File: config.mk
export PLATFORM = asap7
export DESIGN_NAME = reg_file_sb
export DESIGN_NICKNAME = d
export VERILOG_FILES = /design/src/rtl/reg_file_sb.sv
export SDC_FILE = /design/constraint.sdc
export NUM_CORES = 1
export LEC_CHECK = 0
export BUFFER_PORTS_ARGS = -buffer_cell BUFx2_ASAP7_75t_R
export CAP_MARGIN = 20
export CORE_MARGIN = 2
export CORE_UTILIZATION = 30
export CORNER = BC
export DETAILED_ROUTE_END_ITERATION = 8
export HOLD_SLACK_MARGIN = 2.0
export PLACE_DENSITY = 0.51
export SLEW_MARGIN = 15
export SYNTH_ARGS = -nofsm -noshare
export SYNTH_HDL_FRONTEND = slang
export SYNTH_SLANG_ARGS = --single-unit
export TNS_END_PERCENT = 10
File: constraint.sdc
# times in ps, capacitances in fF
create_clock -name clk -period 600 [get_ports clk]
set_input_delay 120 -clock clk [delete_from_list [all_inputs] [get_ports clk]]
set_output_delay 120 -clock clk [all_outputs]
set_load 1 [all_outputs]
File: src/rtl/reg_file_sb.sv
// Multi-port register file with write bypass, optional zero register and a reserve/busy scoreboard.
// Reads are combinational, writes land at the next edge; the only backpressure is rsv_ready refusing busy registers.
module reg_file_sb #(
  parameter int DATA_WIDTH = 16,
  parameter int NUM_REGS   = 8,
  parameter int ADDR_WIDTH = $clog2(NUM_REGS),
  parameter int NUM_RD     = 2,
  parameter int ZERO_REG   = 0,
  parameter int BYPASS     = 1
) (
  input  logic                         clk,
  input  logic                         reset,
  input  logic                         we0,
  input  logic [ADDR_WIDTH-1:0]        waddr0,
  input  logic [DATA_WIDTH-1:0]        wdata0,
  input  logic                         we1,
  input  logic [ADDR_WIDTH-1:0]        waddr1,
  input  logic [DATA_WIDTH-1:0]        wdata1,
  input  logic [NUM_RD*ADDR_WIDTH-1:0] raddr,
  output logic [NUM_RD*DATA_WIDTH-1:0] rdata,
  output logic [NUM_RD-1:0]            rbusy,
  input  logic                         rsv_valid,
  input  logic [ADDR_WIDTH-1:0]        rsv_addr,
  output logic                         rsv_ready,
  output logic [NUM_REGS-1:0]          busy_vec,
  output logic                         conflict
);

  // One extra bit so the range check never degenerates to a constant compare.
  localparam logic [ADDR_WIDTH:0] LIMIT = (ADDR_WIDTH + 1)'(NUM_REGS);

  function automatic logic in_range(input logic [ADDR_WIDTH-1:0] a);
    return {1'b0, a} < LIMIT;
  endfunction

  function automatic logic writable(input logic [ADDR_WIDTH-1:0] a);
    return in_range(a) && !(ZERO_REG != 0 && a == '0);
  endfunction

  logic [DATA_WIDTH-1:0] mem [NUM_REGS];
  logic [NUM_REGS-1:0]   busy_nxt;
  logic                  wv0;
  logic                  wv1;

  assign wv0 = we0 && writable(waddr0);
  assign wv1 = we1 && writable(waddr1);

  always_comb begin
    logic [ADDR_WIDTH-1:0] ra;
    ra    = '0;
    rdata = '0;
    rbusy = '0;
    for (int k = 0; k < NUM_RD; k++) begin
      ra = raddr[k*ADDR_WIDTH +: ADDR_WIDTH];
      if (in_range(ra)) rbusy[k] = busy_vec[ra];
      if (writable(ra)) begin
        // Port 1 is checked first so the bypass matches what the edge will store.
        if (BYPASS != 0 && wv1 && waddr1 == ra)
          rdata[k*DATA_WIDTH +: DATA_WIDTH] = wdata1;
        else if (BYPASS != 0 && wv0 && waddr0 == ra)
          rdata[k*DATA_WIDTH +: DATA_WIDTH] = wdata0;
        else
          rdata[k*DATA_WIDTH +: DATA_WIDTH] = mem[ra];
      end
    end
  end

  always_comb begin
    busy_nxt  = busy_vec;
    rsv_ready = 1'b0;
    if (rsv_valid && in_range(rsv_addr)) rsv_ready = !busy_vec[rsv_addr];
    if (wv0) busy_nxt[waddr0] = 1'b0;
    if (wv1) busy_nxt[waddr1] = 1'b0;
    // Reserve is applied after the write clears, so it wins on the same register.
    if (rsv_ready && writable(rsv_addr)) busy_nxt[rsv_addr] = 1'b1;
  end

  always_ff @(posedge clk) begin
    if (reset) begin
      for (int i = 0; i < NUM_REGS; i++) mem[i] <= '0;
      busy_vec <= '0;
      conflict <= 1'b0;
    end else begin
      if (wv0) mem[waddr0] <= wdata0;
      if (wv1) mem[waddr1] <= wdata1;
      busy_vec <= busy_nxt;
      conflict <= we0 && we1 && (waddr0 == waddr1) && in_range(waddr0);
    end
  end

endmodule

# Word level (Yosys, flattened, before mapping)
# Memories as Yosys holds them, arrays and structs flattened.
# Cells that the tools add are included.
# word_totals
input_bits	52
register_bits	9
output_inout_bits	44
ram_bits	128
word_cells	67
n_memories	1
# memory_table
name	words	width	rd	rd_ports_with_merged_regs	wr	line_no	source
mem	8	16	2	0	8	40	logic [DATA_WIDTH-1:0] mem [NUM_REGS];
# op_classes
order_cmp	8
n_eq_ne	5
reduce_logical	12
mux	34
bitwise_logic	5
# op_table
cell	count
$mux W16	6
$reduce_or A16 Y1	2
$mux W8	3
$lt A3 B4 Y1 const B	5
$mux W1	17
$and A8 B8 Y8	2
$not A8 Y8	2
$eq A3 B3 Y1	5
$bmux W1 S3	3
$demux W1 S3	3
$ge A3 B1 Y1 const B	3
$logic_and A1 B1 Y1	9
$or A8 B8 Y8	1
$mux W3	2
$logic_not A1 Y1	1

# Longest topological paths before layout
# Gate-level depths: netlist of the first run.
# logic_depth
depth_word	11
mapped_depth	8
depth_no_buf	5

# Worst setup path before layout of the first run
# No wires, ideal clock.
# synth_timing
path_type	in2out
startpoint	input raddr[5]
endpoint	output rdata[21]
path_buffers	2
arrival_time_ps	255.2
required_time_ps	480.0
setup_slack_ps	224.8
stages	7
path_cell_list	BUFx3 > XNOR2x2 > NAND2x1 > NOR3x1 > BUFx3 > AO21x1 > OA22x2
# synth_via
elab_chain_cells	4
word_cells_on_any_way	7
cone_classes	2 x eq/ne; 2 x mux; 2 x reduce/logical; 1 x memory
# synth_lines
item	line_no	source
start, declared	19	input logic [NUM_RD*ADDR_WIDTH-1:0] raddr,
parallel branches: the longest is 3 deep, another holds $mem_v2 Z8 W16	n/a	
$mux W16 (*)	58	if (BYPASS != 0 && wv1 && waddr1 == ra)
end, declared	20	output logic [NUM_RD*DATA_WIDTH-1:0] rdata,
# Mark *: on every way between the ends.

# Worst setup path after layout of the first run
# layout_timing
startpoint	input raddr[0]
endpoint	output rdata[10]
# The elaborated chain is that of the path after synthesis.

==> results.yml, run 1 <==
routing:
  post-route-drc-count: 0
  wl_per_cell_um: 3.790
  drt_first_pass_iters: 6
  m3WireLength_mm: 2.645
  detail-route-antenna-nets: 0
  drt-initial-drc-count: 331
  via_count: 13700
  wl_m2_mm: 2.129
  wl_mm: 5.674
  m4WireLength_um: 648
  via_per_inst: 9.148
place:
  gp_congestion: 0.5825
  dp_hpwl_mm: 3.602
  dp_cells: 1461
  dpl-instance-area_sq_um: 161.2
  io_buffers: 95
power_and_ir_drop:
  p_per_area_mw_per_mm2: 7234
  peakVddDrop_mv: 3.312
  leakage_nw: 109.7
setup_path:
  crit_path_end: "rdata[10]"
  crit_type: "in2out"
  worstSetupStartpoint: "raddr[0]"
  rr_worst_depth: 5
  endpoint_kind: "primary output"
  r2r_end: "busy_vec[5]$_SDFF_PP0_"
  crit_path_start_kind: "primary input"
  cp_data_required_time_ps: 480
  crit_arrival_ps: 402
  reg2reg_from: "busy_vec[1]$_SDFF_PP0_"
  ff2ff_setup_slack_ps: 436
  cp_max_fo: 84
global_route:
  grt_pass1_wl_mm: 7.827
  grt-ovfl-total: 0
  grt_use_total_pct: 9.004
  grt_pass1_vias: 11550
  grt_max_degree: 85
cts:
  hold_buffers: 0
  path_clk_slew_ps: 10
  cts-buffers-inserted: 17
  post_cts_resized: 0
  clk_root_buffer_cell: "BUFx8"
  cts_max_level: 4
  cts_num_sinks: 137
  cts_tree: "done"
  cts_setup_buffers: 0
  clkLatencyLatePin_ps: 61
  clock_path_buffers: 2
yosys:
  synth.top_cell.area_share_pct: 25.14
  ys_ff_latch: 137
  synth_ff_type: "DFFHQNx1"
  postSynthAreaPerCell_sq_um: 0.1197
  seq_area_frac_synth_pct: 25.14
  synth_cell_types: 32
  async_flop_share_pct: 0
  synthTopCellsByArea: "DFFHQNx1 25%, NAND2x1 16%, OA211x2 13%"
  yosysTopAreaCell: "DFFHQNx1"
  yosys_warnings: 1
  synth_commonest_cells: "299 x NAND2x1, 173 x OA211x2, 137 x DFFHQNx1"
  synth_compound_area_share_pct: 40.15
  synth_comb_area_leader: "compound AO/OA/AOI/OAI gates"
  syn-cell-area_sq_um: 158.9
  synthMostInstantiatedCell: "NAND2x1"
  yosys.area_share.adder_pct: 0
  syn_nets: 1380
  synthCells: 1328
  synth-xor-area-share_pct: 1.532
  yosys.area_share.simple_pct: 22.73
floorplan:
  dieArea_sq_um: 729.9
  die_h_um: 27.02
  rows: 84
  die_w_um: 27.02
  io_pins: 96
  start_util_pct: 30.54
  core_area_sq_um: 520.5
sta:
  fin_crit_ps: 521.6
  tightest_slew_ps: 364.7
  hold_viol: 0
  max_freq_ghz: 1.917
  rsz0062_at_grt: "false"
  hold_ws_ps: 53.19
  setup_violations: 0
  slew_viol_final: 44
  slew_headroom_pct: -13.96
  fin_crit_sh_pct: 86.93
  fin_tns_setup_ps: 0
  fin_skew_ps: 3.914
status:
  status: "complete, but fails checks"
  violations: "max-slew violations"
layout:
  final_util_pct: 32.71
  drive_above_1_share_pct: 37.92
  area_growth_pct: 7.119
  diodes: 0
  instances_no_fill: 1497
  final_cell_area_sq_um: 170.3
  final_net_count: 1368
hold_path:
  min_path_cells: 2
  hold_path_class: "reg2reg"
job:
  maxCapViolCount: 0
[critical path, stage by stage]
cell	delay (ps)
BUFx3	34
BUFx6f	34
OA211x2	61
AO21x1	17
OA21x2	17
OA22x2	18
BUFx2	17
[power by group]
group          internal, mW  switching, mW  leakage [nW]
Clock                 0.382          0.178          8.21
Sequential            0.371         0.0169          22.4
Combinational         0.139          0.145          79.1
[worst min path at each step]
stage / start / end
floorplan: busy_vec[0]$_SDFF_PP0_ / busy_vec[0]$_SDFF_PP0_
global placement: mem[4][2]$_DFFE_PP_ / mem[4][2]$_DFFE_PP_
detailed placement: mem[4][3]$_DFFE_PP_ / mem[4][3]$_DFFE_PP_
CTS: mem[4][3]$_DFFE_PP_ / mem[4][3]$_DFFE_PP_
global route: mem[4][2]$_DFFE_PP_ / mem[4][2]$_DFFE_PP_
finish: mem[4][2]$_DFFE_PP_ / mem[4][2]$_DFFE_PP_
[per-layer routing]
metal	global-route usage (%)	vias up	part of all wire (%)
M7	0.5416	-	0.69
M6	0.03347	10	0.16
M5	2.448	15	3.5
M4	3.256	170	11
M3	17.64	1079	47
M2	20.07	7663	38
M1	-	4758	-
[registers in the layout, indices dropped and copies added, names as in the netlist]
register  cells
busy_vec      8
conflict      1
mem         128
[layout by cell type, fill, tap and decap left out, types with 6 or more instances in the layout]
cell,instances
XNOR2x2,7
BUFx2,96
AO21x1,74
OA22x2,32
OA211x2,173
XOR2x2,6
NAND2x1,299
BUFx6f,6
AND2x2,15
AND4x1,26
BUFx16f,16
AO221x1,16
NOR2x1,12
AOI211x1,80
OR3x1,14
AND3x1,9
BUFx12,6
INVx1,96
DFFHQNx1,137
OA21x2,99
OR2x2,16
AO32x1,50
BUFx3,6
[through the flow]
step | setup WS, ps | power, mW
2_1_floorplan | 224.8 | 0.6189
3_3_place_gp | 133.8 | 0.6734
4_1_cts | 127.7 | 1.229
5_1_grt | 93.43 | 1.256
6_report | 78.41 | 1.232
3_5_place_dp | 128.3 | 0.6748
[area by class of cell]
cell class	count	area, sq um
clock inverter	5	0.4082
clock buffer	27	7.902
tap	168	4.899
inverter	101	4.505
fill	2436	350.3
sequential	137	39.95
multi-input combinational	944	102.4
timing repair buffer	115	10.21
[kinds of logic after synthesis]
group                  after synthesis
XOR/XNOR                            15
AO/OA/AOI/OAI                      526
AND/OR/NAND/NOR                    403
flip-flops                         137
buffers and inverters              247
Power figures use the tool's default switching activity.
==> run 2, diff against run 1 <==
--- a/config.mk
+++ b/config.mk
@@ -7,12 +7,14 @@
 export LEC_CHECK = 0
 export BUFFER_PORTS_ARGS = -buffer_cell BUFx2_ASAP7_75t_R
 export CAP_MARGIN = 20
+export CELL_PAD_IN_SITES_DETAIL_PLACEMENT = 1
+export CELL_PAD_IN_SITES_GLOBAL_PLACEMENT = 1
 export CORE_MARGIN = 2
 export CORE_UTILIZATION = 30
 export CORNER = BC
 export DETAILED_ROUTE_END_ITERATION = 8
 export HOLD_SLACK_MARGIN = 2.0
-export PLACE_DENSITY = 0.51
+export PLACE_DENSITY = 0.6
 export SLEW_MARGIN = 15
 export SYNTH_ARGS = -nofsm -noshare
 export SYNTH_HDL_FRONTEND = slang
==> constraint.sdc (replaced) <==
# times in ps, capacitances in fF
create_clock -name clk -period 635 [get_ports clk]
set_input_delay 127 -clock clk [delete_from_list [all_inputs] [get_ports clk]]
set_output_delay 127 -clock clk [all_outputs]
set_load 1 [all_outputs]
==> results.yml, run 2 (synthesis gave the netlist of run 1 again) <==
status:
  status: "completed"
cts:
  cts_max_level: 4
  cts_tree: "done"
  path_clk_slew_ps: 11
  clock_path_buffers: 2
  hold_buffers: 0
  clkLatencyLatePin_ps: 62
  cts-buffers-inserted: 17
  clk_root_buffer_cell: "BUFx8"
  post_cts_resized: 0
  cts_num_sinks: 137
  cts_setup_buffers: 0
hold_path:
  hold_path_class: "reg2reg"
routing:
  detail-route-antenna-nets: 0
  drt_first_pass_iters: 4
  wl_mm: 5.686
  drt-initial-drc-count: 325
  via_per_inst: 9.073
  via_count: 13580
  wl_per_cell_um: 3.798
  post-route-drc-count: 0
setup_path:
  worst-path-stages: 7
  ff2ff_setup_slack_ps: 468
  cp_data_required_time_ps: 508
  cpPeakStageDelay_ps: 52
  path_cells: "BUFx2, BUFx3, OA21x2, AO32x1, OA21x2, OA22x2, BUFx2"
  crit_arrival_ps: 361
  cpMaxStageDelayCell: "BUFx3"
  worstSetupStartpoint: "raddr[4]"
  crit_path_end: "rdata[27]"
  path_buf_inv: 3
  crit_path_start_kind: "primary input"
  endpoint_kind: "primary output"
  path_delay_family: "buffers and inverters"
  rr_worst_depth: 5
  r2r_end: "busy_vec[0]$_SDFF_PP0_"
  crit_type: "in2out"
  cp_max_fo: 42
  reg2reg_from: "busy_vec[1]$_SDFF_PP0_"
global_route:
  grt_use_total_pct: 9.135
  grt_max_degree: 67
  grt_pass1_wl_mm: 8.046
  grt_pass1_vias: 12160
  grt-ovfl-total: 0
sta:
  fin_tns_setup_ps: 0
  slew_viol_final: 0
  fin_crit_sh_pct: 76.77
  fin_crit_ps: 487.5
  rsz0062_at_grt: "false"
  fin_skew_ps: 3.634
  tightest_slew_ps: 196.6
  setup_violations: 0
  slew_headroom_pct: 38.56
  hold_ws_ps: 53.62
  max_freq_ghz: 2.051
  hold_viol: 0
place:
  gp_congestion: 0.5813
  dp_hpwl_mm: 3.741
  io_buffers: 95
layout:
  diodes: 0
  nFillCells: 2896
  final_cell_mix: "299 x NAND2x1, 173 x OA211x2, 137 x DFFHQNx1, 99 x OA21x2, 97 x BUFx2"
  largestRegisters: "mem: 128 flops, busy_vec: 8 flops, conflict: 1 flops"
  largest_register: "mem"
  drive_above_1_share_pct: 37.92
  largest_reg_flops: 128
  area_growth_pct: 6.642
  final_net_count: 1368
  final_common_cell: "NAND2x1"
floorplan:
  dieArea_sq_um: 729.9
  rows: 84
  io_pins: 96
  die_w_um: 27.02
  core_area_sq_um: 520.5
  die_h_um: 27.02
  start_util_pct: 30.54
power_and_ir_drop:
  p_per_area_mw_per_mm2: 6736
  power.total_mw: 1.142
  leakage_nw: 108.7
  peakVddDrop_mv: 2.807
job:
  maxCapViolCount: 0
run 2: final cells by class:
cell class                 instances  area [sq um]  area share (%)
clock buffer                      31         7.917           4.671
tap                              168         4.899           2.890
inverter                         101         4.505           2.658
sequential                       137         39.95           23.57
clock inverter                     1       0.07290         0.04301
multi-input combinational        944         102.4           60.40
timing repair buffer             115         9.769           5.763
run 2: where the power goes:
group	total, mW	switching [mW]	internal, mW
clock	0.509	0.160	0.349
sequential	0.367	0.0165	0.351
combinational	0.265	0.136	0.129
total	1.14	0.313	0.829
run 2: per-stage QoR:
| step | std cells | utilization, % | setup slack (ps) | area [sq um] |
|---|---|---|---|---|
| after floorplan | 1328 | - | 245.8 | 158.9 |
| after global placement | 1457 | 30.70 | 160.7 | 159.8 |
| after detailed placement | 1461 | 30.85 | 159.9 | 160.6 |
| after CTS | 1493 | 32.39 | 159.2 | 168.6 |
| after global routing | 1497 | 32.56 | 144.9 | 169.5 |
| final | 1497 | 32.56 | 147.5 | 169.5 |
run 2: how the worst min path moves through the flow:
stage / endpoint / cells past startpoint / startpoint
global placement: mem[2][9]$_DFFE_PP_ / 2 / mem[2][9]$_DFFE_PP_
CTS: mem[4][13]$_DFFE_PP_ / 2 / mem[4][13]$_DFFE_PP_
global route: mem[4][3]$_DFFE_PP_ / 2 / mem[4][3]$_DFFE_PP_
finish: mem[2][10]$_DFFE_PP_ / 2 / mem[2][10]$_DFFE_PP_
floorplan: busy_vec[0]$_SDFF_PP0_ / 2 / busy_vec[0]$_SDFF_PP0_
detailed placement: mem[4][13]$_DFFE_PP_ / 2 / mem[4][13]$_DFFE_PP_
run 2: metal layers:
| metal | global-route usage (%) | routed length (um) | part of all wire, % | vias up |
|---|---|---|---|---|
| M6 | 0 | 3 | 0.053 | 0 |
| M1 | - | - | - | 4758 |
| M4 | 2.830 | 577 | 10 | 124 |
| M7 | 0 | 0 | 0 | - |
| M2 | 20.15 | 2177 | 38 | 7766 |
| M3 | 19.02 | 2780 | 49 | 930 |
| M5 | 2.122 | 148 | 2.6 | 4 |
run 2: worst register-to-register path: stages (launching register included):
cell      delay (ps)
DFFHQNx1          49
NAND2x1            9
OA211x2           27
AOI21x1           12
AND5x1            37
AO32x1            22
==> run 3, diff against run 2 <==
==> constraint.sdc (replaced) <==
# times in ps, capacitances in fF
create_clock -name clk -period 505 [get_ports clk]
set_input_delay 101 -clock clk [delete_from_list [all_inputs] [get_ports clk]]
set_output_delay 101 -clock clk [all_outputs]
set_load 1 [all_outputs]
==> results.yml, run 3 (synthesis gave the netlist of run 1 again) <==
status:
  status: "completed"
global_route:
  grt-ovfl-total: 0
  grt_pass1_vias: 11870
  grt_max_degree: 82
  grt_use_total_pct: 8.970
  grt_pass1_wl_mm: 7.940
place:
  io_buffers: 95
  pre_cts_ws_ps: 91.97
  dp_hpwl_mm: 3.790
  gp_congestion: 0.6047
power_and_ir_drop:
  p_per_area_mw_per_mm2: 8323
  leakage_nw: 106.8
  p_sw_share_pct: 28.72
  clkPwrFrac_pct: 43.3
  switchingPower_mw: 0.4014
  intPower_mw: 0.9961
  peakVddDrop_mv: 3.748
  power_frac_comb_pct: 23.6
  seq_power_share_pct: 33.1
  power.total_mw: 1.398
layout:
  diodes: 0
  largestRegisters: "mem: 128 flops, busy_vec: 8 flops, conflict: 1 flops"
  largest_reg_flops: 128
  drive_above_1_share_pct: 37.74
  final_common_cell: "NAND2x1"
  final_net_count: 1364
  largest_register: "mem"
  final_cell_mix: "299 x NAND2x1, 173 x OA211x2, 137 x DFFHQNx1, 99 x OA21x2"
  area_growth_pct: 5.659
hold_path:
  hold_path_class: "reg2reg"
sta:
  slew_headroom_pct: 37.20
  fin_tns_setup_ps: 0
  setup_violations: 0
  max_freq_ghz: 2.380
  rsz0062_at_grt: "false"
  slew_viol_final: 0
  fin_crit_ps: 420.1
  fin_skew_ps: 3.811
  hold_viol: 0
  tightest_slew_ps: 200.9
  setup_ws_ps: 84.90
  fin_crit_sh_pct: 83.19
setup_path:
  crit_path_start_kind: "primary input"
  cp_max_fo: 18
  crit_type: "in2out"
  crit_arrival_ps: 319
  endpoint_kind: "primary output"
  cp_data_required_time_ps: 404
routing:
  via_count: 13560
  wl_per_cell_um: 3.778
  via_per_inst: 9.082
  wl_mm: 5.640
  m3WireLength_mm: 2.726
  m4WireLength_um: 569
  drt_first_pass_iters: 4
  detail-route-antenna-nets: 0
  drt-initial-drc-count: 388
  post-route-drc-count: 0
  wl_m2_mm: 2.173
cts:
  clk_root_buffer_cell: "BUFx8"
  clkLatencyLatePin_ps: 62
  cts_num_sinks: 137
  cts-buffers-inserted: 17
  clock_path_buffers: 2
  hold_buffers: 0
  path_clk_slew_ps: 9
  cts_setup_buffers: 0
  cts_max_level: 4
  cts_tree: "done"
  post_cts_resized: 0
floorplan:
  core_area_sq_um: 520.5
  die_h_um: 27.02
  start_util_pct: 30.54
  rows: 84
  die_w_um: 27.02
  dieArea_sq_um: 729.9
  io_pins: 96
job:
  maxCapViolCount: 0
## run 3: metal layers
layer	GRT usage [%]	vias up	part of all wire [%]
M1	-	4749	-
M4	2.635	141	10
M6	0	0	0
M3	18.20	979	48
M2	20.42	7689	39
M7	0	-	0
M5	2.155	2	3.0
## run 3: worst paths after layout
check,start,to,slack [ps],cells after the start
worst max-delay path,raddr[0],rdata[15],85,8
worst min-delay path,mem[4][9]$_DFFE_PP_,mem[4][9]$_DFFE_PP_,53,2
worst max register to register,busy_vec[1]$_SDFF_PP0_,busy_vec[5]$_SDFF_PP0_,338,5
worst min register to register,mem[4][9]$_DFFE_PP_,mem[4][9]$_DFFE_PP_,53,2
## run 3: area by class of cell
| type | count | area [sq um] |
|---|---|---|
| clock buffers | 25 | 6.911 |
| clock inverters | 7 | 0.5978 |
| fillers | 2914 | 352.6 |
| inverters | 101 | 4.505 |
| multi-input cells | 944 | 102.4 |
| flip-flops and latches | 137 | 39.95 |
| well taps | 168 | 4.899 |
| repair buffers | 111 | 8.690 |
## run 3: stage by stage
| stage | hold slack, ps | cells | area, sq um | util [%] |
|---|---|---|---|---|
| after global routing | 55.53 | 1493 | 167.9 | 32.26 |
| after global placement | 52.88 | 1461 | 160.4 | 30.82 |
| after floorplan | 51.68 | 1328 | 158.9 | - |
| after CTS | 53.67 | 1493 | 167.9 | 32.26 |
| final | 53.33 | 1493 | 167.9 | 32.26 |
| after detailed placement | 53.05 | 1461 | 160.4 | 30.82 |
## run 3: power by group through the flow
stage                     Combinational [mW]  Clock [mW]  Sequential [mW]
after floorplan                        0.266           0            0.469
after global placement                 0.326           0            0.473
after detailed placement               0.327           0            0.473
after CTS                              0.329       0.610            0.462
after global routing                   0.342       0.623            0.463
final                                  0.330       0.605            0.462
## run 3: critical path, cell delays in order
cell and delay [ps]:
BUFx3 20, INVx1 60, BUFx6f 31, NAND2x1 9, AO32x1 24, OA21x2 17, OA22x2 19, BUFx2 16
